**config.mk**
```make
export PLATFORM = ihp-sg13g2
export DESIGN_NAME = digit_blitter
export DESIGN_NICKNAME = d
export VERILOG_FILES = /design/src/rtl/digit_blitter.sv
export SDC_FILE = /design/constraint.sdc
export NUM_CORES = 1
export LEC_CHECK = 0
export BUFFER_PORTS_ARGS = -buffer_cell sg13g2_buf_4
export CAP_MARGIN = 20
export CELL_PAD_IN_SITES_DETAIL_PLACEMENT = 1
export CELL_PAD_IN_SITES_GLOBAL_PLACEMENT = 1
export CORE_AREA = 18 18 178 141
export DETAILED_ROUTE_END_ITERATION = 7
export DIE_AREA = 0 0 196 159
export HOLD_SLACK_MARGIN = 0.05
export PLACE_DENSITY = 0.85
export SYNTH_ARGS = -nofsm -noshare
export SYNTH_HDL_FRONTEND = slang
export SYNTH_SLANG_ARGS = --single-unit
export TNS_END_PERCENT = 30
```
**constraint.sdc**
```tcl
create_clock -name CLK -period 2.6 [get_ports CLK]
set_input_delay 0.26 -clock CLK [delete_from_list [all_inputs] [get_ports CLK]]
set_output_delay 0.26 -clock CLK [all_outputs]
set_load 0.02 [all_outputs]
```
**src/rtl/digit_blitter.sv**
```systemverilog
// Digit blitter: copies one 8x12 decimal glyph from the glyph ROM into the
// frame-buffer RAM at a requested origin, one pixel per cycle, with clipping,
// optional transparency and a 2-stage pipeline matching the synchronous ROM.
module digit_blitter #(
  parameter int unsigned GLYPH_W = 8,
  parameter int unsigned GLYPH_H = 12,
  parameter int unsigned FB_W    = 160,
  parameter int unsigned FB_H    = 120,
  parameter int unsigned FB_AW   = 15,
  parameter int unsigned ROM_AW  = 10,
  parameter int unsigned COL_W   = 8
) (
  input  logic              CLK,
  input  logic              RESET,
  input  logic              START,
  input  logic [3:0]        DIGIT,
  input  logic [7:0]        X0,
  input  logic [6:0]        Y0,
  input  logic [COL_W-1:0]  FG_COL,
  input  logic [COL_W-1:0]  BG_COL,
  input  logic              TRANSP,
  output logic [ROM_AW-1:0] ROM_ADDR,
  input  logic              ROM_DATA,
  output logic [FB_AW-1:0]  FB_ADDR,
  output logic [COL_W-1:0]  FB_DATA,
  output logic              FB_WE,
  output logic              BUSY,
  output logic              DONE,
  output logic              ERR
);

  localparam int unsigned CW = $clog2(GLYPH_W);
  localparam int unsigned RW = $clog2(GLYPH_H);

  typedef enum logic [1:0] {StIdle, StCopy, StDrain, StFin} state_e;

  state_e state_q, state_d;

  // Latched request
  logic [3:0]       digit_q, digit_d;
  logic [7:0]       x0_q, x0_d;
  logic [6:0]       y0_q, y0_d;
  logic [COL_W-1:0] fg_q, fg_d, bg_q, bg_d;
  logic             transp_q, transp_d;
  logic             err_q, err_d;

  // Scan counters (stage 0, drive ROM_ADDR)
  logic [CW-1:0] col_q, col_d;
  logic [RW-1:0] row_q, row_d;

  // Stage 1: pixel position aligned with ROM_DATA
  logic          v1_q, v1_d;
  logic [CW-1:0] col1_q, col1_d;
  logic [RW-1:0] row1_q, row1_d;

  // Stage 2: registered frame-buffer write port
  logic             fb_we_q, fb_we_d;
  logic [FB_AW-1:0] fb_addr_q, fb_addr_d;
  logic [COL_W-1:0] fb_data_q, fb_data_d;

  logic       last_px;
  logic       accept;
  logic [8:0] px_x;
  logic [7:0] px_y;
  logic       in_range;

  assign last_px = (col_q == CW'(GLYPH_W - 1)) && (row_q == RW'(GLYPH_H - 1));
  // Digit values above 9 are rejected without touching ROM or frame buffer
  assign accept  = (state_q == StIdle) && START && (DIGIT <= 4'd9);

  // One bit wider than the origin so an overflow past the edge is clipped, not wrapped
  assign px_x     = {1'b0, x0_q} + 9'(col1_q);
  assign px_y     = {1'b0, y0_q} + 8'(row1_q);
  assign in_range = (32'(px_x) < FB_W) && (32'(px_y) < FB_H);

  // State register and all datapath flops
  always_ff @(posedge CLK or posedge RESET) begin
    if (RESET) begin
      state_q   <= StIdle;
      digit_q   <= '0;
      x0_q      <= '0;
      y0_q      <= '0;
      fg_q      <= '0;
      bg_q      <= '0;
      transp_q  <= 1'b0;
      err_q     <= 1'b0;
      col_q     <= '0;
      row_q     <= '0;
      v1_q      <= 1'b0;
      col1_q    <= '0;
      row1_q    <= '0;
      fb_we_q   <= 1'b0;
      fb_addr_q <= '0;
      fb_data_q <= '0;
    end else begin
      state_q   <= state_d;
      digit_q   <= digit_d;
      x0_q      <= x0_d;
      y0_q      <= y0_d;
      fg_q      <= fg_d;
      bg_q      <= bg_d;
      transp_q  <= transp_d;
      err_q     <= err_d;
      col_q     <= col_d;
      row_q     <= row_d;
      v1_q      <= v1_d;
      col1_q    <= col1_d;
      row1_q    <= row1_d;
      fb_we_q   <= fb_we_d;
      fb_addr_q <= fb_addr_d;
      fb_data_q <= fb_data_d;
    end
  end

  // Next-state logic
  always_comb begin
    state_d = state_q;
    unique case (state_q)
      StIdle:  if (START) state_d = (DIGIT > 4'd9) ? StFin : StCopy;
      StCopy:  if (last_px) state_d = StDrain;
      StDrain: if (!v1_q) state_d = StFin;
      StFin:   state_d = StIdle;
      default: state_d = StIdle;
    endcase
  end

  // Request latch, scan counters and write pipeline
  always_comb begin
    digit_d  = digit_q;
    x0_d     = x0_q;
    y0_d     = y0_q;
    fg_d     = fg_q;
    bg_d     = bg_q;
    transp_d = transp_q;
    err_d    = err_q;
    col_d    = col_q;
    row_d    = row_q;

    if (state_q == StIdle && START) err_d = (DIGIT > 4'd9);

    if (accept) begin
      digit_d  = DIGIT;
      x0_d     = X0;
      y0_d     = Y0;
      fg_d     = FG_COL;
      bg_d     = BG_COL;
      transp_d = TRANSP;
      col_d    = '0;
      row_d    = '0;
    end else if (state_q == StCopy && !last_px) begin
      // Counters hold on the last pixel so ROM_ADDR keeps its final value when idle
      if (col_q == CW'(GLYPH_W - 1)) begin
        col_d = '0;
        row_d = row_q + RW'(1);
      end else begin
        col_d = col_q + CW'(1);
      end
    end

    v1_d   = (state_q == StCopy);
    col1_d = col_q;
    row1_d = row_q;

    fb_we_d   = v1_q && in_range && (ROM_DATA || !transp_q);
    fb_addr_d = fb_addr_q;
    fb_data_d = fb_data_q;
    if (v1_q) begin
      fb_addr_d = FB_AW'(32'(px_y) * FB_W + 32'(px_x));
      fb_data_d = ROM_DATA ? fg_q : bg_q;
    end
  end

  // Outputs
  always_comb begin
    ROM_ADDR = ROM_AW'((32'(digit_q) * GLYPH_H + 32'(row_q)) * GLYPH_W + 32'(col_q));
    FB_WE    = fb_we_q;
    FB_ADDR  = fb_addr_q;
    FB_DATA  = fb_data_q;
    BUSY     = (state_q == StCopy) || (state_q == StDrain);
    DONE     = (state_q == StFin);
    ERR      = (state_q == StFin) && err_q;
  end

endmodule
```
# [Word-level counts from Yosys, hierarchy flattened]
# Index checks and enable logic that the tools add are counted.
[word_totals] out_inout_bits=37 in_bits=40 reg_bits=78 word_cells=66
[op_classes] eq_ne=8 multipliers=2 n_addsub=7 reduce_logical=17 n_lt_le_gt_ge=4 muxes=12
[ops] cell="adder 15 x 9 -> 15 bit" n=1
[ops] cell="2-to-1 mux 4 bit" n=3
[ops] cell="adder 10 x 3 -> 10 bit" n=1
[ops] cell="multiplier 8 x 3 -> 10 bit, second input constant" n=1
[ops] cell="adder 8 x 3 -> 9 bit" n=1
[ops] cell="less-than comparator 9 x 8 -> 1 bit, second input constant" n=1
[ops] cell="2-to-1 mux 3 bit" n=3
[ops] cell="adder 7 x 4 -> 8 bit" n=1
[ops] cell="logical AND 1 bit" n=8
[ops] cell="less-than comparator 8 x 7 -> 1 bit, second input constant" n=1
[ops] cell="2-to-1 mux 2 bit" n=4
[ops] cell="2-to-1 mux 8 bit" n=1
[ops] cell="one-hot mux 2 bit (4 select lines)" n=1
[ops] cell="adder 7 x 4 -> 7 bit" n=1
[ops] cell="multiplier 4 x 2 -> 5 bit, second input constant" n=1
[ops] cell="adder 4 x 1 -> 4 bit, second input constant" n=1
[ops] cell="equality test 2 bit, second input constant" n=2
[ops] cell="equality test 4 bit, second input constant" n=1
[ops] cell="greater-than comparator 4 bit, second input constant" n=1
[ops] cell="less-or-equal comparator 4 bit, second input constant" n=1
[ops] cell="inequality test 2 bit, second input constant" n=2
[ops] cell="nonzero test 2 bit" n=2
[ops] cell="adder 3 x 1 -> 3 bit, second input constant" n=1
[ops] cell="equality test 3 bit, second input constant" n=1
[ops] cell="other kinds (7)" n=9

# [Logic depth before layout (Yosys ltp)]
# Gate-level depths: netlist of the first run.
[logic_depth] depth_word=6 depth_mapped=14 mapped_depth_nobuf=11

# [Worst setup path before layout of the first run]
# OpenSTA, ideal clock, no wires.
[synth_timing] path_type="register -> register" start="reg row1_q[0]" end="reg fb_addr_q[13], in the netlist FB_ADDR[13]" path_buffers=1 required_ns=2.472 setup_ns=0.128 arrival_time_ns=2.015 path_slack_ns=0.458 stages_incl_launch_ff=13 period_less_slack_ns=2.142 cell_sequence="dfrbpq_1 > buf_16 > a22oi_1 > o21ai_1 > a21oi_2 > mux4_1 > and4_2 > a221oi_1 > nor4_2 > mux2_1 > a21o_2 > and4_1 > a22oi_1"
[synth_via] elab_chain_cells=3
[synth_lines] element="start: declaration" line="54" rtl="logic [RW-1:0] row1_q, row1_d;"
[synth_lines] element="start signal: assignment" line="108" rtl="row1_q <= row1_d;"
[synth_lines] element="adder 7 x 4 -> 8 bit" line="73" rtl="assign px_y = {1'b0, y0_q} + 8'(row1_q);"
[synth_lines] element="multiplier 8 x 3 -> 10 bit" line="168" rtl="fb_addr_d = FB_AW'(32'(px_y) * FB_W + 32'(px_x));"
[synth_lines] element="adder 15 x 9 -> 15 bit" line="168"
[synth_lines] element="end signal: assignment" line="110" rtl="fb_addr_q <= fb_addr_d;"
[synth_lines] element="end: declaration" line="58" rtl="logic [FB_AW-1:0] fb_addr_q, fb_addr_d;"
# Every way passes these cells.
# A chain may end at the register's enable or synchronous reset.

# [Worst setup path after layout of the first run]
# Ends and elaborated chain as after synthesis.

==> impl_metrics.toml, run 1 <==
[clock_network]
clockRootBuffer = "buf_8"
path_clk_slew_ns = 0.03
h-tree-depth = 4
post_cts_resized = 0
cts_buffer_depth = 2
numCtsBuffers = 17
cts_sinks = 78
clk_latency_ns = 0.29
cts_tree = "built"

[yosys]
synth_top_area_frac = 0.4411
synth-seq-cells = 78
synth_nets = 560
yosysUniqueCellTypes = 39
synth_seq_area_share = 0.4411
avgSynthCellArea_um2 = 16.66
synth_area_leader_cell = "dfrbpq_1"
ys_top_cells_by_area = "dfrbpq_1 (44%), mux2_1 (9.4%), xnor2_1 (5.4%), a21oi_1 (4.4%), o21ai_1 (3.9%)"
ys_warn_count = 1
synthesis.area_um2 = 8664
synth_flop_cell = "dfrbpq_1"
synthCells = 520

[worst_setup_path]
cp_max_fo = 8
worstPathCellList = "a22oi_1 -> o21ai_1 -> a21oi_2 -> mux4_1 -> and4_2 -> a221oi_1 -> nor4_2 -> buf_2 -> mux2_1 -> a21o_2 -> and4_1 -> a22oi_1"
path_common_cell = "a22oi_1"
startpoint_type = "flip-flop"
cp.arrival_ns = 2.57
required_ns = 2.76
ff2ff_path_depth = 12
slowest_stage = "dfrbpq_1"
slowest_delay_ns = 0.28
cp-end-kind = "flip-flop"
crit_type = "reg -> reg"

[flow_run]
maxCapViolCount = 0

[global_route]
grt_pass1_vias = 4411
grt_pass1_wl_um = 30970
grt-ovfl-total = 0
antenna_found_initial = 0
grt_usage = 0.08504
grt_max_degree = 17

[routing]
vias_per_cell = 6.628
drc = 0
antenna_left = 0
vias = 4116
routedWlPerCell_um = 31.30
dr.first_iter.drc_count = 270
drt_pass1_iterations = 4
routed_wl_um = 19440

[placed_design]
preCtsSetupSlack_ns = 0.03782
io_buffers = 76
routabilityCongestion = 0.5391
dp_hpwl_um = 14600

[power_and_ir_drop]
switching_share = 0.3290
p_switching_mw = 2.339
powerDensity_nw_per_um2 = 683.0
vdd_drop_max_mv = 5.631
p_comb_frac = 0.424
seqPwrFrac = 0.390
clkPwrFrac = 0.185
cellLeakagePower_nw = 565.2
intPower_mw = 4.769
p_total_mw = 7.109

[layout]
finalCoreUtilization = 0.5399
finalNetCount = 661
drive_above_1_share = 0.1723
diodes = 0
synthToLayoutAreaGrowth_pct = 20.13

[sta]
drv_fanout = 1
post-route-min-period_ns = 2.412
maxSlewViolCount = 0
fmax_mhz = 414.6
fin_tns_setup_ns = 0
skew_ns = 0.005036
slew_headroom = 0.8089
worstMarginPinSlew_ns = 0.4791
finalCritPeriodShare = 0.9277
setup_violations = 0
finalHoldViolCount = 0
holdWs_ns = 0.1575
final.setup.worst_slack_ns = 0.1881

[floorplan]
fp.dieW_um = 196
start_util = 0.4495
fp.coreArea_um2 = 19280
fp.dieH_um = 159
num_tap_cells = 0
fp.dieArea_um2 = 31160
ios = 77
fp-row-count = 32

[run_status]
status = "finished with violations"
violations = "max-fanout violations"

[worst_hold_path]
min_path_cells = 2
hp-class = "in -> reg"
-- logic make-up after synthesis --
family / synth area share
AND/OR/NAND/NOR: 0.1818
buffers and inverters: 0.07037
multiplexers: 0.1120
XOR/XNOR: 0.07875
AO/OA/AOI/OAI: 0.1160
flip-flops: 0.4411
-- flip-flops by register name (all words and copies together), names as in the netlist, 4 cells and up --
signal   flops
FB_ADDR     15
FB_DATA      8
bg_q         8
fg_q         8
x0_q         8
y0_q         7
digit_q      4
row1_d       4
row1_q       4
-- timing repair --
action / 4_1_cts / 5_1_grt
endpoints found under the hold margin: 0 / 0
setup buffers: 0 / 8
gates cloned: 0 / 0
hold buffers: 0 / 0
pin swaps: 1 / 5
endpoints found under the setup margin: 1 / 3
-- per-layer routing --
layer	track usage	part of all wire	routed length (um)	up-vias
Metal5	0	0	0	-
Metal1	-	-	-	2045
Metal4	0.0008499	0.031	600	2
Metal2	0.2137	0.53	10260	1964
Metal3	0.1346	0.44	8571	105
-- synth_stat cells (5+ instances only) --
library cell  count
a221oi_1          9
xnor2_1          32
nor2b_1          16
a21oi_1          42
dfrbpq_1         78
inv_1            22
nor4_1            7
nor2_1           45
nand3_1          13
nor3_1           13
xor2_1           15
or2_1             7
buf_4             8
a22oi_1           7
and2_1           19
mux2_1           45
nand4_1           5
nand2_1          30
o21ai_1          37
nand2b_1          6
buf_1            30
-- worst max-delay path, delay by kind of cell, from the launching register on --
kind | cells | cell delay [ns]
simple gates | 3 | 0.43
flops | 1 | 0.28
compound gates | 6 | 0.99
mux | 2 | 0.43
buf+inv | 1 | 0.14
-- power groups by stage --
stage / Sequential (mW) / Combinational [mW] / Clock (mW)
detailed placement: 2.78 / 2.92 / 0
CTS: 2.78 / 2.99 / 1.33
floorplan: 2.69 / 2.16 / 0
finish: 2.78 / 3.02 / 1.32
global route: 2.84 / 3.32 / 1.38
global placement: 2.75 / 2.82 / 0
-- area by class of cell --
cell class / instances / area [um2]
fillers: 1268 / 8869
inverters: 22 / 119.8
clock inverters: 2 / 10.89
repair buffers: 126 / 1473
multi-input cells: 376 / 4233
clock buffers: 17 / 749.3
flip-flops and latches: 78 / 3821
-- final timing paths --
check | start | to | slack (ns)
worst max-delay path | row1_q[0] | FB_ADDR[13] | 0.19
min in group asynchronous | RESET | fg_q[5] | 0.31
max in group asynchronous | RESET | y0_q[3] | 1.53
worst max register to register | row1_q[0] | FB_ADDR[13] | 0.19
worst min register to register | row1_d[3] | row1_q[3] | 0.26
worst min-delay path | BG_COL[4] | bg_q[4] | 0.16
-- placed cells by master, fill, tap and decap left out, types with 4 or more instances in the layout --
cell,instances
dfrbpq_1,78
buf_4,76
buf_1,46
nor2_1,45
mux2_1,45
a21oi_1,42
o21ai_1,37
xnor2_1,32
nand2_1,30
inv_1,24
and2_1,19
nor2b_1,16
buf_16,16
xor2_1,15
nand3_1,13
nor3_1,13
a221oi_1,9
nor4_1,7
or2_1,7
a22oi_1,7
nand2b_1,6
nand4_1,5
nand3b_1,4
buf_2,4
-- through the flow --
| step | instance area, um2 | instances |
|---|---|---|
| after floorplan | 8664 | 520 |
| final | 10410 | 621 |
| after detailed placement | 9584 | 594 |
| after global routing | 10410 | 621 |
| after global placement | 9584 | 594 |
| after CTS | 10340 | 613 |
No activity file was read; power rests on OpenSTA's default activity.
==> run 2, diff against run 1 <==
--- a/constraint.sdc
+++ b/constraint.sdc
@@ -3,2 +3,2 @@
 set_output_delay 0.26 -clock CLK [all_outputs]
-set_load 0.02 [all_outputs]
+set_load 0.1 [all_outputs]
==> impl_metrics.toml, run 2 (same netlist as run 1, synthesis figures left out) <==
[run_status]
status = "finished with violations"
violations = "max-fanout violations"

[worst_hold_path]
hp-class = "in -> reg"
holdCritStartpoint = "BG_COL[1]"

[layout]
largest_reg_flops = 15
multi_input_area_um2 = 4240
final_common_cell = "dfrbpq_1"
diodes = 0
ff_latch_area_um2 = 3821
nFillCells = 1269
synthToLayoutAreaGrowth_pct = 20.29
finalNetCount = 662
final_cell_mix = "dfrbpq_1 (78), buf_4 (76), buf_1 (47), nor2_1 (45), mux2_1 (45)"
drive_above_1_share = 0.1736
design_area_um2 = 10420

[placed_design]
place_area_um2 = 9584
dp_hpwl_um = 14650
io_buffers = 76
routabilityCongestion = 0.5391

[routing]
dr.first_iter.drc_count = 276
vias_per_cell = 6.555
metal4_length_um = 551
vias = 4077
metal3_length_um = 8620
routedWlPerCell_um = 31.52
wl_metal2_um = 10430
drt_pass1_iterations = 5
routed_wl_um = 19610
antenna_left = 0
drc = 0

[worst_setup_path]
r2r_start = "row1_q[0]"
required_ns = 2.75
cp.arrival_ns = 2.62
crit_type = "reg -> reg"
worstPathCellList = "a22oi_1 -> o21ai_1 -> a21oi_2 -> mux4_1 -> and4_2 -> a221oi_1 -> nor4_2 -> buf_2 -> mux2_1 -> a21o_2 -> and4_1 -> a22oi_1"
slowest_stage = "dfrbpq_1"
slowest_delay_ns = 0.28
startpoint = "row1_q[0]"
critical-path-top-delay-family = "compound AO/OA/AOI/OAI gates"
cp-end-kind = "flip-flop"
cp_max_fo = 8
path_common_cell = "a22oi_1"
critPathBufInv = 1
startpoint_type = "flip-flop"

[global_route]
grt-ovfl-total = 0
grt_max_degree = 17
grt_usage = 0.08556
metal3_usage = 0.1357
metal2_usage = 0.2144
grt_util_metal4 = 0.001133
grt_pass1_wl_um = 31180
grt.busiest_layer = "Metal2"
antenna_found_initial = 0
grt_pass1_vias = 4379

[clock_network]
cts_tree = "built"
numCtsBuffers = 17
holdBufCountCts = 0
cts_sinks = 78
clockRootBuffer = "buf_8"
path_clk_slew_ns = 0.03
h-tree-depth = 4
clk_latency_ns = 0.30
cts_buffer_depth = 2

[sta]
skew_ns = 0.01289
slew_headroom = 0.8172
post-route-min-period_ns = 2.463
maxSlewViolCount = 0
finalCritPeriodShare = 0.9473
finalHoldViolCount = 0
drv_fanout = 1
fin_tns_setup_ns = 0
worstMarginPinSlew_ns = 0.4585
fmax_mhz = 406.0
setup_violations = 0

[floorplan]
ios = 77
num_tap_cells = 0
fp-row-count = 32
fp.dieW_um = 196
fp.dieH_um = 159
fp.coreArea_um2 = 19280
fp.dieArea_um2 = 31160
start_util = 0.4495

[flow_run]
maxCapViolCount = 0

[power_and_ir_drop]
cellLeakagePower_nw = 563.4
powerDensity_nw_per_um2 = 768.2
vdd_drop_max_mv = 14.42
## run 2: cell count changes in the layout (fill, tap and decap cells not counted), sizes merged
cell / delta
buf: +1
## run 2: per-stage QoR
step	setup slack [ns]	total power, mW	util	hold slack, ns	cells
6_report	0.1370	8.006	0.5407	0.1555	622
5_1_grt	-0.01655	8.415	0.5407	0.1320	622
4_1_cts	0.04432	7.994	0.5382	0.1414	617
3_5_place_dp	0.04454	6.601	0.4972	0.2519	594
3_3_place_gp	0.2168	6.463	0.4972	0.2496	594
2_1_floorplan	0.4579	5.734	-	0.1911	520
## run 2: worst register-to-register path, delay by kind of cell (launching register included)
| kind | cells | stage delay, ns |
|---|---|---|
| compound gates | 6 | 1.02 |
| mux | 2 | 0.43 |
| buf+inv | 1 | 0.14 |
| simple gates | 3 | 0.45 |
| flops | 1 | 0.28 |
## run 2: area by class of cell
| type | instances | share of cell area |
|---|---|---|
| Clock buffer | 17 | 0.07190 |
| Clock inverter | 2 | 0.001045 |
| Inverter | 22 | 0.01149 |
| Multi-Input combinational cell | 376 | 0.4069 |
| Sequential cell | 78 | 0.3666 |
| Timing Repair Buffer | 127 | 0.1421 |
## run 2: what timing repair did
action | in CTS | in global routing
pin swaps | 2 | 5
resized for setup | 0 | 1
setup buffers | 4 | 5
setup endpoints to repair | 1 | 2
gates cloned | 0 | 0
## run 2: report_power, final
group,switching [mW],internal (mW)
Combinational,2.45,1.46
Clock,0.398,0.922
Sequential,0.369,2.41
Total,3.22,4.79
## run 2: path summary, 6_finish.rpt
check / end / slack (ns) / cells past startpoint
worst max-delay path: FB_ADDR[13] / 0.14 / 12
worst min-delay path: bg_q[1] / 0.16 / 2
worst max register to register: FB_ADDR[13] / 0.14 / 12
worst min register to register: row1_q[3] / 0.26 / 0
max in group asynchronous: y0_q[3] / 1.52 / 5
min in group asynchronous: fg_q[5] / 0.31 / 2
## run 2: layer usage
layer,vias to the layer above,part of all wire
Metal5,-,0.00031
Metal4,2,0.028
Metal3,94,0.44
Metal2,1936,0.53
Metal1,2045,-
==> run 3, diff against run 2 <==
- SETUP_SLACK_MARGIN: not set -> 0.3
==> impl_metrics.toml, run 3 (same netlist as run 1, synthesis figures left out) <==
[sta]
maxSlewViolCount = 0
final.setup.worst_slack_ns = 0.2898
post-route-min-period_ns = 2.310
slew_headroom = 0.8598
rsz0062_at_grt = "true"
holdWs_ns = 0.1562
fin_tns_setup_ns = 0
drv_fanout = 1
finalCritPeriodShare = 0.8885
skew_ns = 0.01305
worstMarginPinSlew_ns = 0.3515
finalHoldViolCount = 0
setup_violations = 0
fmax_mhz = 432.9

[floorplan]
fp.dieArea_um2 = 31160
fp.coreArea_um2 = 19280
start_util = 0.4495
fp.dieW_um = 196
fp.dieH_um = 159
fp-row-count = 32
num_tap_cells = 0
ios = 77

[placed_design]
routabilityCongestion = 0.5391
preCtsSetupSlack_ns = 0.04454
dp_hpwl_um = 14650
io_buffers = 76

[layout]
multi_input_area_um2 = 4295
drive_above_1_share = 0.1970
finalNetCount = 700
final_cell_mix = "buf_1 (78), buf_4 (77), dfrbpq_1 (72), mux2_1 (45), nor2_1 (44)"
ff_latch_area_um2 = 3832
synthToLayoutAreaGrowth_pct = 24.77
diodes = 0
largest_reg_flops = 15
finalCoreUtilization = 0.5608
nFillCells = 1270
final_common_cell = "buf_1"

[clock_network]
cts_buffer_depth = 2
cts_sinks = 78
cts_tree = "built"
holdBufCountCts = 0
clk_latency_ns = 0.29
path_clk_slew_ns = 0.03
clockRootBuffer = "buf_8"
h-tree-depth = 4
numCtsBuffers = 17

[global_route]
grt_pass1_vias = 4483
antenna_found_initial = 0
grt_max_degree = 17
grt_pass1_wl_um = 31900
grt_usage = 0.08792
grt-ovfl-total = 0

[worst_hold_path]
hp-class = "in -> reg"

[run_status]
status = "finished with violations"
violations = "max-fanout violations"

[worst_setup_path]
startpoint_type = "flip-flop"
cp_max_fo = 6
required_ns = 2.76
cp-end-kind = "flip-flop"
cp.arrival_ns = 2.47
crit_type = "reg -> reg"

[power_and_ir_drop]
cellLeakagePower_nw = 537.7
vdd_drop_max_mv = 15.28
powerDensity_nw_per_um2 = 765.3

[routing]
drc = 0
routed_wl_um = 21330
drt_pass1_iterations = 5
vias = 4352
routedWlPerCell_um = 32.32
vias_per_cell = 6.594
antenna_left = 0
dr.first_iter.drc_count = 286

[flow_run]
maxCapViolCount = 0
[run 3: final cells by class]
class | count | share of cell area
clock inverters | 2 | 0.001007
flip-flops and latches | 78 | 0.3545
clock buffers | 17 | 0.06932
inverters | 22 | 0.01108
repair buffers | 165 | 0.1668
multi-input cells | 376 | 0.3973
[run 3: final timing paths]
check                           startpoint     endpoint  slack, ns  cells after the start
worst min-delay path             BG_COL[1]      bg_q[1]       0.16                      2
min in group asynchronous            RESET      fg_q[5]       0.31                      2
worst min register to register   col1_d[2]    col1_q[2]       0.26                      0
worst max-delay path               y0_q[0]  FB_ADDR[14]       0.29                     14
worst max register to register     y0_q[0]  FB_ADDR[14]       0.29                     14
max in group asynchronous            RESET      y0_q[3]       1.50                      5
[run 3: per-stage QoR]
stage	instance area, um2	power (mW)	cells
global placement	9584	6.463	594
detailed placement	9584	6.601	594
finish	10810	8.273	660
floorplan	8664	5.734	520
CTS	10520	8.064	630
global route	10810	8.683	660
[run 3: power breakdown]
| part | switching, mW | internal (mW) |
|---|---|---|
| combinational | 2.59 | 1.58 |
| clock | 0.401 | 0.922 |
| sequential | 0.367 | 2.41 |
[run 3: routing by layer]
metal	track usage	wire, um	vias up
Metal5	0	0	-
Metal3	0.1380	9029	160
Metal4	0.001275	1111	0
Metal1	-	-	2131
Metal2	0.2221	11190	2061
[run 3: timing repair]
item | in CTS | in global routing
endpoints found under the setup margin | 3 | 5
pin swaps | 10 | 19
gates resized for setup | 2 | 16
setup buffers | 17 | 30
[run 3: critical path, stage by stage, from the launching register on]
cell,delay (ns)
dfrbpq_2,0.22
and2_2,0.14
a221oi_1,0.09
buf_2,0.12
buf_1,0.12
nor3_1,0.15
a221oi_1,0.11
o21ai_1,0.28
a221oi_1,0.19
nor4_2,0.20
buf_2,0.16
a21oi_2,0.05
o21ai_1,0.14
a21oi_1,0.10
o21ai_1,0.11
